`config.mk`:
```
export PLATFORM = ihp-sg13g2
export DESIGN_NAME = mem_access_ctrl
export DESIGN_NICKNAME = d
export VERILOG_FILES = /design/src/rtl/mem_access_ctrl.sv
export SDC_FILE = /design/constraint.sdc
export NUM_CORES = 1
export LEC_CHECK = 0
export BUFFER_PORTS_ARGS = -buffer_cell sg13g2_buf_1
export CAP_MARGIN = 25
export CELL_PAD_IN_SITES_DETAIL_PLACEMENT = 0
export CELL_PAD_IN_SITES_GLOBAL_PLACEMENT = 1
export CORE_MARGIN = 20
export CORE_UTILIZATION = 40
export DETAILED_ROUTE_END_ITERATION = 8
export PLACE_DENSITY_LB_ADDON = 0.1
export SYNTH_ARGS = -nofsm -noshare
export SYNTH_HDL_FRONTEND = slang
export SYNTH_SLANG_ARGS = --single-unit
```
`constraint.sdc`:
```
create_clock -name clk -period 2 [get_ports clk]
set_clock_uncertainty 0.2 [all_clocks]
set_input_delay 0.5 -clock clk [delete_from_list [all_inputs] [get_ports clk]]
set_output_delay 0.5 -clock clk [all_outputs]
set_load 0.03 [all_outputs]
```
`src/rtl/mem_access_ctrl.sv`:
```
// mem_access_ctrl: core-side load/store unit for a word-wide unified memory.
// Loads are lane-extracted and extended; sub-word stores use read-modify-write.
module mem_access_ctrl #(
  parameter bit ERR_ON_MISALIGN = 1'b1
) (
  input  logic        clk,
  input  logic        reset,
  input  logic        req,
  input  logic        we,
  input  logic [2:0]  funct3,
  input  logic [31:0] addr,
  input  logic [31:0] wdata,
  output logic        busy,
  output logic        done,
  output logic        err,
  output logic [31:0] rdata,
  output logic        MemWrite,
  output logic [31:0] A,
  output logic [31:0] WD,
  input  logic [31:0] RD
);

  localparam logic [2:0] S_IDLE   = 3'd0;
  localparam logic [2:0] S_LOAD   = 3'd1;
  localparam logic [2:0] S_RMW_RD = 3'd2;
  localparam logic [2:0] S_WRITE  = 3'd3;
  localparam logic [2:0] S_DONE   = 3'd4;

  logic [2:0]  state_q, state_d;
  logic [2:0]  funct3_q, funct3_d;
  logic [1:0]  off_q, off_d;
  logic [15:0] wlow_q, wlow_d;
  logic [31:0] a_q, a_d;
  logic [31:0] wd_q, wd_d;
  logic [31:0] rdata_q, rdata_d;
  logic        err_q, err_d;

  logic        illegal;
  logic        misal;
  logic [7:0]  rd_byte;
  logic [15:0] rd_half;
  logic [31:0] ld_ext;
  logic [31:0] merged;

  always_comb begin
    illegal = 1'b0;
    if (we) begin
      illegal = (funct3 != 3'b000) && (funct3 != 3'b001) &&
                (funct3 != 3'b010);
    end else begin
      illegal = (funct3 == 3'b011) || (funct3[2:1] == 2'b11);
    end
  end

  assign misal = ((funct3[1:0] == 2'b01) && addr[0]) ||
                 ((funct3[1:0] == 2'b10) && (addr[1:0] != 2'b00));

  assign rd_byte = RD[{off_q, 3'b000} +: 8];
  assign rd_half = RD[{off_q[1], 4'b0000} +: 16];

  always_comb begin
    case (funct3_q)
      3'b000:  ld_ext = {{24{rd_byte[7]}}, rd_byte};
      3'b100:  ld_ext = {24'h0, rd_byte};
      3'b001:  ld_ext = {{16{rd_half[15]}}, rd_half};
      3'b101:  ld_ext = {16'h0, rd_half};
      default: ld_ext = RD;
    endcase
  end

  // Only the addressed lane is replaced; the rest of the word is preserved.
  always_comb begin
    merged = RD;
    if (funct3_q[0]) begin
      merged[{off_q[1], 4'b0000} +: 16] = wlow_q;
    end else begin
      merged[{off_q, 3'b000} +: 8] = wlow_q[7:0];
    end
  end

  always_comb begin
    state_d  = state_q;
    funct3_d = funct3_q;
    off_d    = off_q;
    wlow_d   = wlow_q;
    a_d      = a_q;
    wd_d     = wd_q;
    rdata_d  = rdata_q;
    err_d    = err_q;
    case (state_q)
      S_IDLE: begin
        if (req) begin
          a_d      = {addr[31:2], 2'b00};
          funct3_d = funct3;
          off_d    = addr[1:0];
          wlow_d   = wdata[15:0];
          err_d    = 1'b0;
          if (illegal || (ERR_ON_MISALIGN && misal)) begin
            err_d   = 1'b1;
            state_d = S_DONE;
          end else if (!we) begin
            state_d = S_LOAD;
          end else if (funct3[1:0] == 2'b10) begin
            wd_d    = wdata;
            state_d = S_WRITE;
          end else begin
            state_d = S_RMW_RD;
          end
        end
      end
      S_LOAD: begin
        rdata_d = ld_ext;
        state_d = S_DONE;
      end
      S_RMW_RD: begin
        wd_d    = merged;
        state_d = S_WRITE;
      end
      S_WRITE: state_d = S_DONE;
      S_DONE:  state_d = S_IDLE;
      default: state_d = S_IDLE;
    endcase
  end

  always_ff @(posedge clk) begin
    if (reset) begin
      state_q  <= S_IDLE;
      funct3_q <= 3'b000;
      off_q    <= 2'b00;
      wlow_q   <= 16'h0;
      a_q      <= 32'h0;
      wd_q     <= 32'h0;
      rdata_q  <= 32'h0;
      err_q    <= 1'b0;
    end else begin
      state_q  <= state_d;
      funct3_q <= funct3_d;
      off_q    <= off_d;
      wlow_q   <= wlow_d;
      a_q      <= a_d;
      wd_q     <= wd_d;
      rdata_q  <= rdata_d;
      err_q    <= err_d;
    end
  end

  assign busy     = (state_q != S_IDLE);
  assign done     = (state_q == S_DONE);
  assign err      = done && err_q;
  assign MemWrite = (state_q == S_WRITE) && !reset;
  assign A        = a_q;
  assign WD       = wd_q;
  assign rdata    = rdata_q;

endmodule

```
==> flow_summary.json, run 1 <==
{
  "status": "complete, but fails checks",
  "failed_checks": "max-fanout violations",
  "drv_slew": 0,
  "layout.nets": 1246,
  "timing.critical_path.fanout_max": 5,
  "power_density_nw_per_um2": 476,
  "tightestPinTransition_ps": 346,
  "global_route.usage.metal4": 0.000793,
  "grt_pass1_wl_um": 48300,
  "die_width_um": 211,
  "row_count": 44,
  "drcViolationCount": 0,
  "netlist_instances": 748,
  "ys_seq_area_frac": 0.499,
  "vias": 6316,
  "detailedPlacementHpwl_um": 26500,
  "global_routing_usage_summed_across_all_routing_layers": 0.0974,
  "regToRegStartpoint": "off_q[1]$_SDFFE_PP0P_",
  "fmaxAchievable_mhz": 558,
  "post_cts_setup_buffer_count": 0,
  "die_h_um": 211,
  "hold_path.startpoint": "wlow_q[12]$_SDFFE_PP0P_",
  "taps": 0,
  "synthesis.yosys.warnings": 1,
  "fanout_violations": 1,
  "post_route_cells_drive_above_1_share": 0.0591,
  "grt_setup_unrepaired": "no",
  "post_synth_instance_area_sq_um": 11700,
  "place.port_buffers": 200,
  "final_cell_mix": "buf_1 (288), nand2_1 (137), dfrbpq_1 (119), tiehi (119), a21oi_1 (73)",
  "timing.critical_path.from_type": "flop",
  "clk-insertion-delay-late_ps": 370,
  "worstSetupEndpointType": "output pin",
  "critical_path.slowest_cell": "dfrbpq_1",
  "period_needed_ps": 1790,
  "sequential_cell_area_sq_um": 5830,
  "r2r_slack_ps": 440,
  "final.fill_count": 1630,
  "leakage_nw": 868,
  "metal2_usage": 0.226,
  "hold_path_class": "flop to flop",
  "critical_path_arrival_ps": 1090,
  "slowest_delay_ps": 210,
  "post_cts_hold_buffer_count": 0,
  "grt_most_used_layer": "Metal2",
  "grt.metal3_usage": 0.169,
  "grt_max_degree": 17,
  "synth-seq-cells": 119,
  "worst_supply_voltage_drop_on_vdd_mv": 11.0,
  "required_time_of_the_worst_setup_path_ps": 1300,
  "area_added_between_synthesis_and_finish_pct": 33.7,
  "synth_area_per_cell_sq_um": 15.6,
  "global_route.overflow_total": 0,
  "stdcell_area_sq_um": 15600,
  "clock_tree.buffer_depth": 3,
  "drtPass1Iterations": 4,
  "cts_tree": "built",
  "final_hold_viol_count": 0,
  "antenna-diode-count": 0,
  "avgRoutedWirePerCell_um": 28.0,
  "timing.critical_path.cells": "inv_1 > nor3_1 > and2_1 > buf_1",
  "critPathKind": "flop to output pin",
  "io-pin-count": 203,
  "max-cap-violations": 0,
  "vias_per_cell": 5.49,
  "number_of_global_route_vias_before_repair": 6727,
  "report.final.setup_viol": 0,
  "final_min_period_over_clock_period": 0.897,
  "post_dp_cell_area_sq_um": 14100,
  "synth_cell_types": 35,
  "timing.slew.headroom": 0.862,
  "final_common_cell": "buf_1",
  "totalNegativeSetupSlack_ps": 0,
  "cts_made_buffers": 49,
  "finalWeightedCongestion": 0.572,
  "hold-path-cell-count": 2,
  "core_area_sq_um": 28300,
  "final_antenna_net_count": 0,
  "floorplan.die_area_sq_um": 44400,
  "dp_cells": 1092,
  "multi_input_comb_area_sq_um": 4840,
  "worstReg2RegEnd": "rdata[16]$_SDFFE_PP0P_",
  "final_cell_count_no_fill": 1150,
  "initial_utilization": 0.412,
  "ff2ff_path_depth": 7,
  "cts_sinks": 119,
  "ys_dominant_reg_cell": "dfrbpq_1",
  "number_of_antenna_violations_at_the_first_check_in_global_routing": 0,
  "post_cts_resized": 0,
  "drt_first_iter_violations": 277,
  "detail_route.wirelength_um": 32200,
  "htree_num_levels": 5,
  "holdPathEnd": "wlow_q[12]$_SDFFE_PP0P_",
  "clk_pin_slew_worst_paths_ps": 20,
  "clock-root-buffer": "buf_8"
}
## how the worst max path moves through the flow
stage                            start             endpoint  slack (ps)
2_1_floorplan                    reset             MemWrite          60
6_report       state_q[2]$_SDFFE_PP0P_                  err         210
4_1_cts        state_q[2]$_SDFFE_PP0P_                  err         180
3_3_place_gp                 funct3[0]  WD[22]$_SDFFE_PP0P_         140
3_5_place_dp                   addr[0]  WD[20]$_SDFFE_PP0P_         120
5_1_grt        state_q[2]$_SDFFE_PP0P_                  err         130
## critical path: cells and delay by family, from the launching register on
kind | cells | cell delay [ps]
DFF | 1 | 210
and+or+nand+nor | 2 | 310
buffers and inverters | 2 | 210
## power by group
group,internal [mW],switching (mW)
Sequential,3.38,0.0505
Combinational,0.227,0.440
Clock,2.38,0.954
Total,5.99,1.44
## kinds of logic after synthesis
| group | after synthesis | synth area share |
|---|---|---|
| AND/OR/NAND/NOR | 282 | 0.201 |
| flip-flops | 119 | 0.499 |
| multiplexers | 16 | 0.0266 |
| other | 2 | 0.00124 |
| AO/OA/AOI/OAI | 202 | 0.186 |
| buffers and inverters | 127 | 0.0849 |
## routing by layer
| layer | routed length, um | part of all wire |
|---|---|---|
| Metal4 | 672 | 0.021 |
| Metal5 | 0 | 0 |
| Metal2 | 15700 | 0.49 |
| Metal3 | 15800 | 0.49 |
## cells in the mapped netlist (all sizes together), types with 2 or more instances
| cell | count | area share |
|---|---|---|
| or3 | 2 | 0.0022 |
| nor2b | 14 | 0.011 |
| nand3b | 16 | 0.017 |
| nor3 | 27 | 0.022 |
| dfrbpq | 119 | 0.50 |
| buf | 72 | 0.059 |
| or2 | 10 | 0.0078 |
| inv | 55 | 0.026 |
| a22oi | 17 | 0.016 |
| a221oi | 50 | 0.062 |
| mux2 | 15 | 0.023 |
| a21o | 8 | 0.0087 |
| a21oi | 75 | 0.059 |
| nand2b | 21 | 0.017 |
| o21ai | 52 | 0.040 |
| nand3 | 18 | 0.014 |
| nand2 | 138 | 0.086 |
| nor2 | 32 | 0.021 |
## layout make-up
class	count	area share
timing repair buffer	297	0.141
inverter	55	0.0194
multi-input combinational	500	0.310
tie	121	0.0563
clock inverter	9	0.00314
clock buffer	49	0.0964
sequential	119	0.374
## registers in the layout (all words and copies together), names as in the netlist
register  cells
WD           32
state_q       3
A            30
rdata        32
funct3_q      3
wlow_q       16
off_q         2
err_q         1
## metrics by stage
step                      power, mW  worst slack [ps]  utilization  hold slack (ps)
after global routing           7.69               129        0.551             71.3
after global placement         4.12               143        0.496             84.9
after detailed placement       4.12               123        0.496             90.3
after floorplan                3.88              59.1            -             73.1
final                          7.43               207        0.551             92.3
after CTS                      7.47               184        0.551             73.8
(Power assumes the default switching activity.)
==> run 2, diff against run 1 <==
BUFFER_PORTS_ARGS = default   (was -buffer_cell sg13g2_buf_1)
DONT_BUFFER_PORTS = 1   (was default)
==> flow_summary.json, run 2 (synthesized netlist as in run 1, its figures left out) <==
{
  "final_min_period_over_clock_period": 0.882,
  "die_h_um": 211,
  "slowest_delay_ps": 260,
  "worstSetupEndpointType": "output pin",
  "worstReg2RegEnd": "rdata[3]$_SDFFE_PP0P_",
  "holdPathEnd": "wlow_q[3]$_SDFFE_PP0P_",
  "htree_num_levels": 5,
  "layout.nets": 1021,
  "floorplan.die_area_sq_um": 44400,
  "post_placement_worst_setup_slack_ps": 192,
  "clk_pin_slew_worst_paths_ps": 20,
  "place.port_buffers": 0,
  "timing.critical_path.from_type": "flop",
  "vias": 5722,
  "leakage_nw": 965,
  "critPathKind": "flop to output pin",
  "hold_slack_ps": -2.96,
  "period_needed_ps": 1760,
  "vias_per_cell": 6.19,
  "timing.slew.headroom": 0.862,
  "regToRegStartpoint": "funct3_q[0]$_SDFFE_PP0P_",
  "report.final.setup_viol": 0,
  "failed_checks": "negative hold slack, max-fanout violations",
  "grt_setup_unrepaired": "no",
  "fanout_violations": 1,
  "drt_first_iter_violations": 327,
  "critical_path.top_delay_family": "buffers and inverters",
  "number_of_antenna_violations_at_the_first_check_in_global_routing": 0,
  "power_density_nw_per_um2": 521,
  "hold_path_class": "input port to flop",
  "final_cell_count_no_fill": 925,
  "global_route.overflow_total": 0,
  "post_cts_setup_buffer_count": 0,
  "post_cts_hold_buffer_count": 0,
  "totalNegativeSetupSlack_ps": 0,
  "clock-root-buffer": "buf_8",
  "initial_utilization": 0.412,
  "cts_sinks": 119,
  "antenna-diode-count": 0,
  "drcViolationCount": 0,
  "final_antenna_net_count": 0,
  "final_util": 0.493,
  "critical_path.slowest_cell": "dfrbpq_1",
  "critical_path_arrival_ps": 1060,
  "global_routing_usage_summed_across_all_routing_layers": 0.0938,
  "clk-insertion-delay-late_ps": 370,
  "avgRoutedWirePerCell_um": 34.2,
  "grt_pass1_wl_um": 45700,
  "r2r_slack_ps": 400,
  "max-cap-violations": 0,
  "clock_tree.buffer_depth": 3,
  "row_count": 44,
  "cts_made_buffers": 49,
  "io-pin-count": 203,
  "final_common_cell": "nand2_1",
  "timing.critical_path.cells": "inv_2 > nor4_1 > buf_1",
  "post-route-worst-setup-slack_ps": 236,
  "hold-path-cell-count": 1,
  "worst_supply_voltage_drop_on_vdd_mv": 10.3,
  "post_cts_resized": 0,
  "core_area_sq_um": 28300,
  "taps": 0,
  "die_width_um": 211,
  "post_route_cells_drive_above_1_share": 0.0757,
  "drv_slew": 0,
  "detail_route.wirelength_um": 31600,
  "timing.critical_path.fanout_max": 7,
  "area_added_between_synthesis_and_finish_pct": 19.8,
  "drtPass1Iterations": 4,
  "final_cell_mix": "nand2_1 (137), dfrbpq_1 (119), tiehi (119), a21oi_1 (73), inv_1 (62)",
  "cts_tree": "built",
  "ff2ff_path_depth": 7,
  "required_time_of_the_worst_setup_path_ps": 1300,
  "fmaxAchievable_mhz": 567,
  "detailedPlacementHpwl_um": 25200,
  "number_of_global_route_vias_before_repair": 5827,
  "hold_path.startpoint": "reset",
  "status": "complete, but fails checks",
  "grt_max_degree": 121,
  "finalWeightedCongestion": 0.578,
  "worst-path-buf-inv": 2,
  "tightestPinTransition_ps": 347,
  "final_hold_viol_count": 5,
  "dp_cells": 867
}
==> run 2: cell count changes in the layout (fill, tap and decap cells not counted), sizes merged <==
cell  before  now
buf      346  121
==> run 2: report_power, final <==
part | internal [mW] | total (mW) | switching [mW]
registers | 3.38 | 3.53 | 0.148
logic | 0.166 | 0.432 | 0.266
clock network | 2.38 | 3.32 | 0.937
==> run 2: area by class of cell <==
type	count	area [sq um]
Fill cell	1673	14400
Sequential cell	119	5830
Multi-Input combinational cell	500	4840
Clock buffer	49	1500
Tie cell	121	878
Timing Repair Buffer	72	582
Inverter	55	303
Clock inverter	9	49.0
==> run 2: worst max path at each step <==
| stage | depth (start not counted) | end | slack, ps | start |
|---|---|---|---|---|
| detailed placement | 7 | WD[1]$_SDFFE_PP0P_ | 190 | addr[1] |
| floorplan | 4 | MemWrite | 60 | reset |
| finish | 3 | MemWrite | 240 | state_q[1]$_SDFFE_PP0P_ |
| CTS | 3 | MemWrite | 200 | state_q[1]$_SDFFE_PP0P_ |
| global route | 3 | MemWrite | 110 | state_q[1]$_SDFFE_PP0P_ |
| global placement | 6 | WD[31]$_SDFFE_PP0P_ | 220 | addr[1] |
==> run 2: metal layers <==
| layer | global-route usage | vias to the layer above | wire length, um |
|---|---|---|---|
| Metal5 | 0 | - | 28 |
| Metal3 | 0.158 | 137 | 15200 |
| Metal2 | 0.219 | 2686 | 15100 |
| Metal4 | 0.00545 | 4 | 1260 |
| Metal1 | - | 2895 | - |
==> run 2: stage by stage <==
step / power, mW / area (sq um)
after global placement: 3.98 / 12400
after floorplan: 3.88 / 12500
after detailed placement: 3.98 / 12400
after global routing: 7.52 / 14000
after CTS: 7.33 / 14000
final: 7.28 / 14000
==> run 3, diff against run 2 <==
RECOVER_POWER = 50   (was default)
==> flow_summary.json, run 3 (synthesized netlist as in run 1, its figures left out) <==
{
  "timing.slew.headroom": 0.866,
  "worstSetupEndpointType": "output pin",
  "post-route-worst-setup-slack_ps": 236,
  "cts_made_buffers": 49,
  "core_area_sq_um": 28300,
  "detailedPlacementHpwl_um": 25200,
  "drv_slew": 0,
  "power_density_nw_per_um2": 521,
  "required_time_of_the_worst_setup_path_ps": 1300,
  "global_routing_usage_summed_across_all_routing_layers": 0.0938,
  "fanout_violations": 1,
  "report.final.setup_viol": 0,
  "grt_setup_unrepaired": "no",
  "clock-root-buffer": "buf_8",
  "avgRoutedWirePerCell_um": 34.2,
  "totalNegativeSetupSlack_ps": 0,
  "taps": 0,
  "worst_supply_voltage_drop_on_vdd_mv": 10.3,
  "final_cell_mix": "nand2_1 (137), dfrbpq_1 (119), tiehi (119), a21oi_1 (74), buf_1 (64)",
  "p_sw_mw": 1.35,
  "hold_path_class": "input port to flop",
  "final_common_cell": "nand2_1",
  "post_cts_setup_buffer_count": 0,
  "cts_sinks": 119,
  "fmaxAchievable_mhz": 567,
  "switching_share_of_power": 0.185,
  "critPathKind": "flop to output pin",
  "status": "complete, but fails checks",
  "final_min_period_over_clock_period": 0.882,
  "critical_path.slowest_cell": "dfrbpq_1",
  "hold-path-cell-count": 1,
  "hold_slack_ps": -2.82,
  "initial_utilization": 0.412,
  "cts_tree": "built",
  "clk-insertion-delay-late_ps": 370,
  "slowest_delay_ps": 260,
  "clock_tree.buffer_depth": 3,
  "failed_checks": "negative hold slack, max-fanout violations",
  "post_route_cells_drive_above_1_share": 0.0714,
  "die_width_um": 211,
  "area_added_between_synthesis_and_finish_pct": 19.5,
  "final_hold_viol_count": 8,
  "row_count": 44,
  "vias": 5744,
  "htree_num_levels": 5,
  "critical_path_arrival_ps": 1060,
  "max-cap-violations": 0,
  "pwr-share-clk": 0.456,
  "global_route.overflow_total": 0,
  "timing.critical_path.fanout_max": 7,
  "leakage_nw": 966,
  "number_of_global_route_vias_before_repair": 5827,
  "tightestPinTransition_ps": 335,
  "design_power_total_mw": 7.27,
  "drt_first_iter_violations": 324,
  "floorplan.die_area_sq_um": 44400,
  "grt_pass1_wl_um": 45700,
  "clk_pin_slew_worst_paths_ps": 20,
  "intPower_mw": 5.92,
  "power_frac_seq": 0.486,
  "ff2ff_path_depth": 7,
  "place.port_buffers": 0,
  "finalWeightedCongestion": 0.578,
  "timing.critical_path.from_type": "flop",
  "timing.critical_path.cells": "inv_2 > nor4_1 > buf_1",
  "die_h_um": 211,
  "post_placement_worst_setup_slack_ps": 192,
  "final.fill_count": 1675,
  "final_antenna_net_count": 0,
  "io-pin-count": 203,
  "detail_route.wirelength_um": 31600,
  "drtPass1Iterations": 4,
  "layout.nets": 1021,
  "post_cts_resized": 0,
  "period_needed_ps": 1760,
  "grt_max_degree": 121,
  "drcViolationCount": 0,
  "comb_power_share": 0.058,
  "post_cts_hold_buffer_count": 0,
  "antenna-diode-count": 0,
  "number_of_antenna_violations_at_the_first_check_in_global_routing": 0,
  "vias_per_cell": 6.21
}
==> run 3: changes by cell type in the layout (fill, tap and decap cells not counted) <==
cell,previous run,this run
buf_8,35,33
a21oi_1,73,74
buf_1,61,64
buf_2,7,6
a21oi_2,2,1
==> run 3: worst paths after layout <==
kind,slack (ps),end,startpoint
max,240,MemWrite,state_q[1]$_SDFFE_PP0P_
min,-3,wlow_q[3]$_SDFFE_PP0P_,reset
min reg2reg,90,wlow_q[9]$_SDFFE_PP0P_,wlow_q[9]$_SDFFE_PP0P_
max reg2reg,300,A[10]$_SDFFE_PP0P_,state_q[0]$_SDFFE_PP0P_
==> run 3: area by class of cell <==
type / instances / area [sq um] / share of cell area
tie: 121 / 878 / 0.0630
sequential: 119 / 5830 / 0.418
multi-input combinational: 500 / 4830 / 0.347
inverter: 55 / 303 / 0.0217
clock inverter: 9 / 49.0 / 0.00351
timing repair buffer: 72 / 548 / 0.0393
clock buffer: 49 / 1500 / 0.108
==> run 3: critical path: cells and delay by family (launching register included) <==
| family | cells | cell delay (ps) |
|---|---|---|
| buf+inv | 2 | 280 |
| flops | 1 | 260 |
| simple gates | 1 | 160 |
==> run 3: stage by stage <==
stage,instance area (sq um),instances,utilization
after CTS,14000,925,0.493
after global placement,12400,867,0.439
final,13900,925,0.492
after detailed placement,12400,867,0.439
after floorplan,12500,867,-
after global routing,13900,925,0.492
==> run 3: power by group through the flow <==
| stage | Combinational [mW] | Clock [mW] | Sequential (mW) |
|---|---|---|---|
| after floorplan | 0.363 | 0 | 3.52 |
| after global placement | 0.417 | 0 | 3.56 |
| after detailed placement | 0.425 | 0 | 3.56 |
| after CTS | 0.427 | 3.36 | 3.54 |
| after global routing | 0.474 | 3.50 | 3.54 |
| final | 0.423 | 3.32 | 3.53 |
==> run 3: layer usage <==
layer   wire length (um)  GRT usage
Metal4              1310    0.00545
Metal2             15100      0.219
Metal3             15200      0.158
Metal5                25          0
